## src/rtl/alu_issuer_pkg.sv

```systemverilog
// Shared types and defaults for the ALU command issuer.
package alu_issuer_pkg;

    localparam int DEF_DATA_WIDTH = 8;
    localparam int DEF_FUN_WIDTH  = 4;
    localparam int DEF_TIMEOUT    = 15;

    // Issuer FSM states
    typedef enum logic [1:0] {
        IDLE  = 2'd0,
        ISSUE = 2'd1,
        WAIT  = 2'd2,
        RESP  = 2'd3
    } issuer_state_t;

    // Unit-select codes carried in the top two bits of the function code.
    // The issuer forwards function codes verbatim; these are for the ALU side.
    localparam logic [1:0] UNIT_ARITH = 2'b00;
    localparam logic [1:0] UNIT_LOGIC = 2'b01;
    localparam logic [1:0] UNIT_CMP   = 2'b10;
    localparam logic [1:0] UNIT_SHIFT = 2'b11;

endpackage

```

## src/rtl/alu_wait_timer.sv

```systemverilog
// Up-counter bounding how long the issuer waits for the ALU result.
// expired marks the cycle on which the count steps up to TIMEOUT.
module alu_wait_timer
    import alu_issuer_pkg::*;
#(
    parameter int TIMEOUT = DEF_TIMEOUT
) (
    input  logic clk,
    input  logic rst_n,
    input  logic clr,
    input  logic en,
    output logic expired
);

    localparam int CW = $clog2(TIMEOUT + 1);

    logic [CW-1:0] cnt_q;

    // Clear wins over enable; the count saturates at TIMEOUT.
    always_ff @(posedge clk or negedge rst_n) begin
        if (!rst_n) begin
            cnt_q <= '0;
        end else if (clr) begin
            cnt_q <= '0;
        end else if (en && (cnt_q != CW'(TIMEOUT))) begin
            cnt_q <= cnt_q + 1'b1;
        end
    end

    assign expired = (cnt_q == CW'(TIMEOUT - 1));

endmodule

```

## src/rtl/alu_op_issuer.sv

```systemverilog
// Issuing side of the ALU command interface.
//
// state | meaning
// IDLE  | ready for a command; ALU operand/function lines held
// ISSUE | Enable_ALU high for this single cycle; wait timer cleared
// WAIT  | waiting for ALU_Valid or timer expiry
// RESP  | result presented until Res_Ready
module alu_op_issuer
    import alu_issuer_pkg::*;
#(
    parameter int DATA_WIDTH = DEF_DATA_WIDTH,
    parameter int FUN_WIDTH  = DEF_FUN_WIDTH,
    parameter int TIMEOUT    = DEF_TIMEOUT
) (
    input  logic                    CLK,
    input  logic                    RST,
    input  logic                    Cmd_Valid,
    output logic                    Cmd_Ready,
    input  logic [FUN_WIDTH-1:0]    Cmd_Fun,
    input  logic [DATA_WIDTH-1:0]   Cmd_A,
    input  logic [DATA_WIDTH-1:0]   Cmd_B,
    output logic [FUN_WIDTH-1:0]    ALU_FUN,
    output logic [DATA_WIDTH-1:0]   ALU_A,
    output logic [DATA_WIDTH-1:0]   ALU_B,
    output logic                    Enable_ALU,
    input  logic [2*DATA_WIDTH-1:0] ALU_Result,
    input  logic                    ALU_Valid,
    output logic [2*DATA_WIDTH-1:0] Res_Data,
    output logic                    Res_Valid,
    input  logic                    Res_Ready,
    output logic                    Res_Err,
    output logic                    Busy
);

    issuer_state_t state_q, state_d;
    logic          wait_expired;
    logic          accept;
    logic          finish;

    alu_wait_timer #(
        .TIMEOUT (TIMEOUT)
    ) u_wait_timer (
        .clk     (CLK),
        .rst_n   (RST),
        .clr     (state_q == ISSUE),
        .en      (state_q == WAIT),
        .expired (wait_expired)
    );

    assign accept = (state_q == IDLE) && Cmd_Valid;
    assign finish = (state_q == WAIT) && (ALU_Valid || wait_expired);

    // State register
    always_ff @(posedge CLK or negedge RST) begin
        if (!RST) begin
            state_q <= IDLE;
        end else begin
            state_q <= state_d;
        end
    end

    // Next-state logic
    always_comb begin
        state_d = state_q;
        case (state_q)
            IDLE:    if (Cmd_Valid) state_d = ISSUE;
            ISSUE:   state_d = WAIT;
            WAIT:    if (ALU_Valid || wait_expired) state_d = RESP;
            RESP:    if (Res_Ready) state_d = IDLE;
            default: state_d = IDLE;
        endcase
    end

    // Operand/function capture, enable pulse and result capture; ALU_Valid beats expiry.
    always_ff @(posedge CLK or negedge RST) begin
        if (!RST) begin
            ALU_FUN    <= '0;
            ALU_A      <= '0;
            ALU_B      <= '0;
            Enable_ALU <= 1'b0;
            Res_Data   <= '0;
            Res_Err    <= 1'b0;
        end else begin
            Enable_ALU <= accept;
            if (accept) begin
                ALU_FUN <= Cmd_Fun;
                ALU_A   <= Cmd_A;
                ALU_B   <= Cmd_B;
            end
            if (finish) begin
                Res_Data <= ALU_Valid ? ALU_Result : '0;
                Res_Err  <= !ALU_Valid;
            end
        end
    end

    // Cmd_Ready is held low while reset is asserted so it only rises after release.
    assign Cmd_Ready = RST && (state_q == IDLE);
    assign Res_Valid = (state_q == RESP);
    assign Busy      = (state_q != IDLE);

endmodule

```

## config.mk

```make
export PLATFORM = ihp-sg13g2
export DESIGN_NAME = alu_op_issuer
export DESIGN_NICKNAME = d
export VERILOG_FILES = /design/src/rtl/alu_issuer_pkg.sv /design/src/rtl/alu_wait_timer.sv /design/src/rtl/alu_op_issuer.sv
export SDC_FILE = /design/constraint.sdc
export NUM_CORES = 1
export LEC_CHECK = 0
export ABC_CLOCK_PERIOD_IN_PS = 2360
export BUFFER_PORTS_ARGS = -buffer_cell sg13g2_buf_2
export CAP_MARGIN = 15
export CORE_MARGIN = 22
export CORE_UTILIZATION = 46
export CTS_CLUSTER_SIZE = 7
export DETAILED_ROUTE_END_ITERATION = 12
export HOLD_SLACK_MARGIN = 0.08
export PLACE_DENSITY_LB_ADDON = 0.2
export SLEW_MARGIN = 20
export SYNTH_ARGS = -nofsm -noshare
export SYNTH_HDL_FRONTEND = slang
export SYNTH_SLANG_ARGS = --single-unit
```

## constraint.sdc

```tcl
create_clock -name CLK -period 2.36 [get_ports CLK]
set_clock_uncertainty 0.1 [all_clocks]
set_input_delay 0 -clock CLK [delete_from_list [all_inputs] [get_ports CLK]]
set_output_delay 0 -clock CLK [all_outputs]
set_load 0.02 [all_outputs]
```

==> metrics.yaml, run 1 <==
run_status: "completed"
hpwlAfterDp_mm: 5.78
peakVddDrop_uv: 5960
cp.required_ns: 2.35
initial_core_util: 0.474
synthToLayoutAreaGrowth_pct: 51.6
r2r-start: "state_q[1]"
numCtsBuffers: 9
nets: 350
detailedPlace.worstSlack_ns: 1.07
wl_metal4_microns: 166
tns_ns: 0
max-cap-violations: 0
ys_ff_latch: 44
tapCellCount: 0
drt_iter0_markers: 82
worst_slack_ns: 0.837
synth_fp_nets: 199
arrival_ns: 1.51
cp-start-kind: "flop"
drt_first_pass_iters: 4
wl_mm: 8.11
fin_crit_sh: 0.645
cts-resized-gates: 0
ff2ff_setup_slack_ns: 0.84
nFillCells: 297
synth_top_area_frac: 0.640
vias: 1647
gp_congestion: 0.515
ys.warnings.count: 1
finalCriticalPeriod_ns: 1.52
p_leak_nw: 175
route.metal3.wl_mm: 3.19
core_sq_um: 7110
cts_max_level: 3
wl_per_cell_microns: 26.1
cts.path.max_buffers: 2
post_synth.cell_area_avg_sq_um: 21.3
slew_headroom: 0.911
grt_max_degree: 9
cts.sinks: 44
fmax_mhz: 657
grt_pass1_vias: 1736
finalSetupViolations: 0
io_pins: 82
cts-root-buf: "buf_4"
end_kind: "flop"
syn-cell-area_sq_um: 3370
post-route-util: 0.719
postRouteAntennaNets: 0
final_cell_mix: "buf_2, dlygate4sd3_1, dfrbpq_1"
synthCells: 158
drcViolationCount: 0
r2r_end: "Res_Data[8]"
synth_top_cell_by_area: "dfrbpq_1"
tightest_slew_ns: 0.223
cp_max_fo: 8
drive_gt1_frac: 0.299
drv_slew: 0
hold_viol_final: 0
cts_tree: "done"
die_w_microns: 130
holdPathStages: 2
core.rowCount: 22
ys_types: 23
min_from: "Res_Err"
clk_latency_ns: 0.22
grt_pass1_wl_mm: 12.1
grt-ovfl-total: 0
dieHeight_microns: 130
antenna_found_initial: 0
hold_class: "reg2reg"
drv_fanout: 0
worstSetupPathType: "reg2reg"
min_to: "Res_Err"
power_w: 0.00293
via_per_inst: 5.30
post-cts-setup-buffers: 0
seq_area_frac_synth: 0.640
dieArea_sq_um: 16800
layout_commonest_cell: "buf_2"
rsz0062_at_grt: "false"
drt-metal2-wl_mm: 4.75
synth.area.top_cells: "dfrbpq_1, mux2_1, nand3_1"
reg2reg_depth: 5
powerDensity_nw_per_um2: 574
path_clk_slew_ns: 0.04
grt_usage: 0.0678
numPortBuffers: 81
antennaDiodeCount: 0
## per-layer routing
metal / GRT usage / share of wire / vias to the layer above
Metal5: 0 / 0 / -
Metal4: 0 / 0.020 / 0
Metal1: - / - / 882
Metal3: 0.0923 / 0.39 / 39
Metal2: 0.192 / 0.59 / 726
## report_power, final
part	total, W	internal (W)	switching (W)
Clock	0.000302	0.000145	0.000156
Combinational	0.000998	0.000485	0.000513
Sequential	0.00163	0.00149	0.000136
## worst max path at each step
stage	end	slack [ns]	from	depth (start not counted)
2_1_floorplan	Res_Data[0]	1.39	u_wait_timer.cnt_q[3]	4
3_3_place_gp	Res_Data[7]	1.15	u_wait_timer.cnt_q[3]	5
3_5_place_dp	Res_Data[7]	1.07	u_wait_timer.cnt_q[3]	5
4_1_cts	Res_Data[11]	0.85	state_q[1]	5
5_1_grt	Res_Data[11]	0.73	state_q[1]	5
6_report	Res_Data[8]	0.84	state_q[1]	5
## critical path, cell delays in order (launching register included)
cell and delay (ns):
dfrbpq_1 0.26, nor2b_1 0.26, buf_1 0.21, nand3_1 0.12, dlygate4sd3_1 0.41, o21ai_1 0.04
## flip-flops by register name (all words and copies together), names as in the netlist
signal and count:
Res_Data 16, ALU_B 8, u_wait_timer.cnt_q 4, ALU_A 8, Enable_ALU 1, ALU_FUN 4
Res_Err 1, state_q 2
## cell type report
class	instances	area, sq um	area share
timing repair buffer	149	1690	0.331
clock inverter	4	21.8	0.00426
clock buffer	9	131	0.0256
sequential	44	2160	0.422
inverter	7	38.1	0.00746
multi-input combinational	98	1070	0.209
## cell usage after synthesis
cell / instances
nand4_1: 1
nor3_2: 1
nand2_2: 1
dfrbpq_1: 44
mux2_1: 20
o21ai_1: 17
buf_8: 1
nand3_1: 17
buf_1: 1
buf_4: 2
nand2b_1: 2
nor2b_1: 2
and2_1: 4
buf_2: 5
a22oi_1: 1
or3_2: 1
nor3_1: 1
a221oi_1: 3
nand2_1: 19
inv_1: 7
nand3b_1: 1
nor2_1: 3
a21oi_1: 4
## through the flow
stage / hold slack [ns] / area (sq um) / std cells
2_1_floorplan: -0.0251 / 3370 / 158
3_3_place_gp: 0.0530 / 4120 / 247
3_5_place_dp: 0.0571 / 4120 / 247
4_1_cts: 0.184 / 5110 / 311
5_1_grt: 0.204 / 5110 / 311
6_report: 0.190 / 5110 / 311
## timing repair
action | in CTS | in global routing
hold buffers | 51 | 0
endpoints found under the setup margin | 0 | 0
hold endpoints to repair | 45 | 0
## logic make-up after synthesis
logic type / share of synthesized area
AND/OR/NAND/NOR: 0.137
flip-flops: 0.640
AO/OA/AOI/OAI: 0.0727
multiplexers: 0.108
buffers and inverters: 0.0426
No activity file was read; power rests on OpenSTA's default activity.
==> run 2: changes to the inputs <==
Settings changed: ABC_CLOCK_PERIOD_IN_PS 2360 to 1500.
Clock period 2.36 ns to 1.5 ns, I/O delays scaled along.
==> run 2 against run 1 <==
Die area did not move. Final cell count rose by 0.96%. Clock-buffer cell count did not move. Non-clock buffer count rose by 3. Largest cell class unchanged. Highest routed layer is now Metal5.
==> metrics.yaml, run 2 (synthesized netlist as in run 1, its figures left out) <==
run_status: "completed"  # unchanged
cts.sinks: 44  # unchanged
dieHeight_microns: 130  # unchanged
cts_max_level: 3  # unchanged
drcViolationCount: 0  # unchanged
grt_max_degree: 9  # unchanged
cts_tree: "done"  # unchanged
largest_register_ffs: 16  # unchanged
initial_core_util: 0.474  # unchanged
wl_mm: 8.32  # was 8.11 mm
cts.path.max_buffers: 2  # unchanged
grt_usage: 0.0690  # was 0.0678
drive_gt1_frac: 0.312  # was 0.299
clk_latency_ns: 0.22  # about the same
max-cap-violations: 0  # unchanged
path_clk_slew_ns: 0.04  # about the same
finalSetupViolations: 0  # unchanged
drt_iter0_markers: 54  # was 82
hold_class: "reg2reg"  # unchanged
layout_commonest_cell: "buf_2"  # unchanged
tapCellCount: 0  # unchanged
synthToLayoutAreaGrowth_pct: 52.9  # was 51.6%
fin_crit_sh: 0.953  # was 0.645
top_regs: "Res_Data (16), ALU_A (8), ALU_B (8)"  # unchanged
core.rowCount: 22  # unchanged
swShare: 0.277  # was 0.275
nets: 353  # was 350
cts-root-buf: "buf_4"  # unchanged
final_cell_mix: "buf_2, dlygate4sd3_1, dfrbpq_1"  # unchanged
grt_pass1_vias: 1761  # was 1736
p_int_w: 0.00337  # was 0.00212 W
fin_area_sq_um: 5150  # was 5110 sq um
postRouteAntennaNets: 0  # unchanged
via_per_inst: 5.25  # was 5.30
cp_max_fo: 8  # unchanged
hold_viol_final: 0  # unchanged
antennaDiodeCount: 0  # unchanged
powerDensity_nw_per_um2: 904  # was 574 nW/um^2
io_pins: 82  # unchanged
arrival_ns: 1.41  # was 1.51 ns
p_comb_frac: 0.346  # was 0.341
p_seq_frac: 0.552  # was 0.556
worstSetupPathType: "reg2reg"  # unchanged
p_switching_w: 0.00129  # was 0.000805 W
end_kind: "flop"  # unchanged
cp.required_ns: 1.48  # was 2.35 ns
slew_headroom: 0.886  # was 0.911
power_w: 0.00465  # was 0.00293 W
antenna_found_initial: 0  # unchanged
p_leak_nw: 171  # was 175 nW
fmax_mhz: 699  # was 657 MHz
drv_slew: 0  # unchanged
grt-ovfl-total: 0  # unchanged
core_sq_um: 7110  # unchanged
die_w_microns: 130  # unchanged
post-cts-setup-buffers: 0  # unchanged
drt_first_pass_iters: 4  # unchanged
vias: 1650  # was 1647
wl_per_cell_microns: 26.5  # was 26.1 microns
hpwlAfterDp_mm: 5.81  # was 5.78 mm
peakVddDrop_uv: 6190  # was 5960 uV
numPortBuffers: 81  # unchanged
dieArea_sq_um: 16800  # unchanged
rsz0062_at_grt: "false"  # unchanged
gp_congestion: 0.521  # was 0.515
numCtsBuffers: 9  # unchanged
place_area_sq_um: 4140  # was 4120 sq um
p_clk_frac: 0.102  # was 0.103
tightest_slew_ns: 0.285  # was 0.223 ns
grt_pass1_wl_mm: 12.2  # was 12.1 mm
drv_fanout: 0  # unchanged
finalCriticalPeriod_ns: 1.43  # was 1.52 ns
cp-start-kind: "flop"  # unchanged
top_register: "Res_Data"  # unchanged
tns_ns: 0  # unchanged
run 2: cell types whose count changed in the layout (fill, tap and decap cells not counted):
| cell | previous run | this run |
|---|---|---|
| buf_1 | 17 | 15 |
| buf_2 | 81 | 85 |
| dlygate4sd3_1 | 51 | 52 |
| nor2b_1 | 2 | 1 |
| nor2b_2 | 0 | 1 |
run 2: critical path, cell delays in order, from the launching register on:
cell	delay, ns
dfrbpq_1	0.25
nor2b_2	0.19
buf_1	0.19
nand3_1	0.12
dlygate4sd3_1	0.41
o21ai_1	0.05
run 2: path summary, 6_finish.rpt:
check | from | depth (start not counted) | to | slack (ns)
worst max-delay path | state_q[1] | 5 | Res_Data[2] | 0.07
worst min-delay path | Res_Err | 2 | Res_Err | 0.19
worst max register to register | state_q[1] | 5 | Res_Data[2] | 0.07
worst min register to register | Res_Err | 2 | Res_Err | 0.19
max in group asynchronous | RST | 4 | Res_Data[6] | 0.56
min in group asynchronous | RST | 2 | Res_Data[9] | 0.29
run 2: what timing repair did:
item,in CTS,in global routing
endpoints found under the hold margin,52,0
hold buffers,52,0
gates resized for setup,0,2
setup endpoints to repair,0,8
run 2: metrics by stage:
step / util / setup WS (ns) / cells / hold WS [ns]
after floorplan: - / 0.527 / 158 / -0.0251
after global placement: 0.583 / 0.386 / 249 / 0.0610
after detailed placement: 0.583 / 0.371 / 249 / 0.0529
after CTS: 0.724 / 0.0213 / 314 / 0.190
after global routing: 0.724 / 0.0216 / 314 / 0.197
final: 0.724 / 0.0701 / 314 / 0.192
run 2: layout make-up:
cell class / count / area, sq um
clock buffers: 9 / 131
clock inverters: 4 / 21.8
fillers: 300 / 1960
inverters: 7 / 38.1
multi-input cells: 98 / 1070
flip-flops and latches: 44 / 2160
repair buffers: 152 / 1730
run 2: power by group through the flow:
stage,clock [W],combinational (W),sequential (W)
after floorplan,0,0.000589,0.00281
after global placement,0,0.00140,0.00257
after detailed placement,0,0.00142,0.00258
after CTS,0.000490,0.00159,0.00256
after global routing,0.000534,0.00174,0.00262
final,0.000476,0.00161,0.00257
run 2: layer usage:
| metal | vias to the layer above | part of all wire | global-route usage | wire, microns |
|---|---|---|---|---|
| Metal5 | - | 0.0020 | 0 | 17 |
| Metal4 | 2 | 0.0035 | 0 | 29 |
| Metal3 | 6 | 0.41 | 0.100 | 3390 |
| Metal2 | 751 | 0.59 | 0.187 | 4880 |
| Metal1 | 891 | - | - | - |
==> run 3: changes to the inputs <==
Settings changed: ABC_CLOCK_PERIOD_IN_PS 1500 to 1200, CAP_MARGIN 15 to 40, CORE_UTILIZATION 46 to 44, CTS_CLUSTER_SIZE 7 to 5.
Clock period 1.5 ns to 1.2 ns, I/O delays scaled along.
==> run 3 against run 2 <==
Total power grew 22%. Global-route usage grew 0.080 points. Combinational power grew 17%. Final cell count shrank 2.5%. Worst setup slack gained 0.022 ns. Critical endpoint is now Res_Data[14]. Highest routed layer is now Metal4.
==> metrics.yaml, run 3 (synthesized netlist as in run 1, its figures left out) <==
die_w_microns: 131  # was 130 microns
grt_pass1_vias: 1768  # was 1761
finalCriticalPeriod_ns: 1.11  # was 1.43 ns
detailedPlace.worstSlack_ns: 0.115  # was 0.371 ns
tightest_slew_ns: 0.311  # was 0.285 ns
ff2ff_setup_slack_ns: 0.09  # was 0.07 ns
gp_congestion: 0.553  # was 0.521
drv_slew: 0  # unchanged
fin_hold_ws_ns: 0.166  # was 0.192 ns
antennaDiodeCount: 0  # unchanged
min_to: "state_q[1]"  # was Res_Err
cp_max_fo: 8  # unchanged
cp.required_ns: 1.20  # was 1.48 ns
grt_max_degree: 9  # unchanged
finalSetupViolations: 0  # unchanged
core.rowCount: 22  # unchanged
cp-start-kind: "flop"  # unchanged
cts.sinks: 44  # unchanged
synthToLayoutAreaGrowth_pct: 47.8  # was 52.9%
dieHeight_microns: 131  # was 130 microns
drt_iter0_markers: 94  # was 54
rsz0062_at_grt: "false"  # unchanged
wl_mm: 8.51  # was 8.32 mm
grt_usage: 0.0698  # was 0.0690
worstSetupPathType: "reg2reg"  # unchanged
peakVddDrop_uv: 14600  # was 6190 uV
p_leak_nw: 185  # was 171 nW
vias: 1639  # was 1650
powerDensity_nw_per_um2: 1140  # was 904 nW/um^2
crit_chain: "nand3b_1, buf_1, nand2_1, o21ai_1"  # was nor2b_2, buf_1, nand3_1, dlygate4sd3_1, o21ai_1
antenna_found_initial: 0  # unchanged
grt-ovfl-total: 0  # unchanged
layout_commonest_cell: "buf_2"  # unchanged
fmax_mhz: 903  # was 699 MHz
path_buf_inv: 1  # was 2
r2r_end: "Res_Data[14]"  # was Res_Data[2]
final_cell_mix: "buf_2, dfrbpq_1, dlygate4sd3_1"  # was buf_2, dlygate4sd3_1, dfrbpq_1
min_from: "Res_Ready"  # was Res_Err
slowest_stage: "nand3b_1"  # was dlygate4sd3_1
via_per_inst: 5.36  # was 5.25
drv_fanout: 0  # unchanged
slew_headroom: 0.876  # was 0.886
run_status: "completed"  # unchanged
cts_max_level: 3  # unchanged
arrival_ns: 1.11  # was 1.41 ns
tapCellCount: 0  # unchanged
hpwlAfterDp_mm: 6.09  # was 5.81 mm
cts-root-buf: "buf_4"  # unchanged
worst_slack_ns: 0.0920  # was 0.0701 ns
cts.path.max_buffers: 2  # unchanged
dp_cells: 253  # was 249
hold_viol_final: 0  # unchanged
nets: 345  # was 353
drive_gt1_frac: 0.317  # was 0.312
critPathTopFamily: "simple AND/OR/NAND/NOR gates"  # was buffers and inverters
fin_crit_sh: 0.923  # was 0.953
wl_per_cell_microns: 27.8  # was 26.5 microns
core_sq_um: 7260  # was 7110 sq um
path_clk_slew_ns: 0.04  # about the same
dieArea_sq_um: 17300  # was 16800 sq um
post-route-util: 0.685  # was 0.724
drcViolationCount: 0  # unchanged
holdPathStages: 3  # was 2
top_register: "Res_Data"  # unchanged
cts_tree: "done"  # unchanged
largest_register_ffs: 16  # unchanged
hold_class: "in2reg"  # was reg2reg
drt_first_pass_iters: 4  # unchanged
tns_ns: 0  # unchanged
top_regs: "Res_Data (16), ALU_A (8), ALU_B (8)"  # unchanged
critPathMaxStageDelay_ns: 0.31  # was 0.41 ns
end_kind: "flop"  # unchanged
fin_cells: 306  # was 314
numCtsBuffers: 9  # unchanged
initial_core_util: 0.464  # was 0.474
r2r-start: "state_q[1]"  # unchanged
grt_pass1_wl_mm: 13.0  # was 12.2 mm
max-cap-violations: 0  # unchanged
reg2reg_depth: 4  # was 5
clk_latency_ns: 0.23  # was 0.22 ns
postRouteAntennaNets: 0  # unchanged
io_pins: 82  # unchanged
numPortBuffers: 81  # unchanged
[run 3: final cells by class]
cell class / count / area [sq um]
Timing Repair Buffer: 144 / 1560
Fill cell: 333 / 2290
Sequential cell: 44 / 2160
Multi-Input combinational cell: 98 / 1070
Inverter: 7 / 38.1
Clock inverter: 4 / 21.8
Clock buffer: 9 / 131
[run 3: timing repair]
item                                    in CTS  in global routing
gates resized for setup                      0                  1
endpoints found under the setup margin       0                  1
setup buffers                                0                  0
hold buffers                                40                  0
endpoints found under the hold margin       50                  0
[run 3: how the worst max path moves through the flow]
stage                   endpoint  cells after the start  slack [ns]             startpoint
floorplan            Res_Data[0]                      4        0.23  u_wait_timer.cnt_q[3]
global placement     Res_Data[8]                      4        0.15             state_q[1]
detailed placement  Res_Data[14]                      4        0.12             state_q[1]
CTS                 Res_Data[14]                      4        0.10             state_q[1]
global route        Res_Data[10]                      4        0.01             state_q[1]
finish              Res_Data[14]                      4        0.09             state_q[1]
[run 3: worst register-to-register path: stages, from the launching register on]
cell and delay [ns]:
dfrbpq_1 0.25, nand3b_1 0.31, buf_1 0.18, nand2_1 0.06, o21ai_1 0.08
[run 3: layer usage]
metal | wire length (microns) | track usage
Metal2 | 5180 | 0.195
Metal3 | 3250 | 0.0967
Metal4 | 79 | 0
Metal5 | 0 | 0
[run 3: through the flow]
stage	cell area, sq um	total power (W)
final	4980	0.00570
after global routing	4980	0.00599
after CTS	4980	0.00572
after detailed placement	4170	0.00503
after global placement	4170	0.00499
after floorplan	3370	0.00425
[run 3: where the power goes]
group / switching (W) / internal, W / total [W]
sequential: 0.000272 / 0.00294 / 0.00321
clock: 0.000322 / 0.000285 / 0.000608
combinational: 0.00101 / 0.000870 / 0.00188
total: 0.00161 / 0.00409 / 0.00570
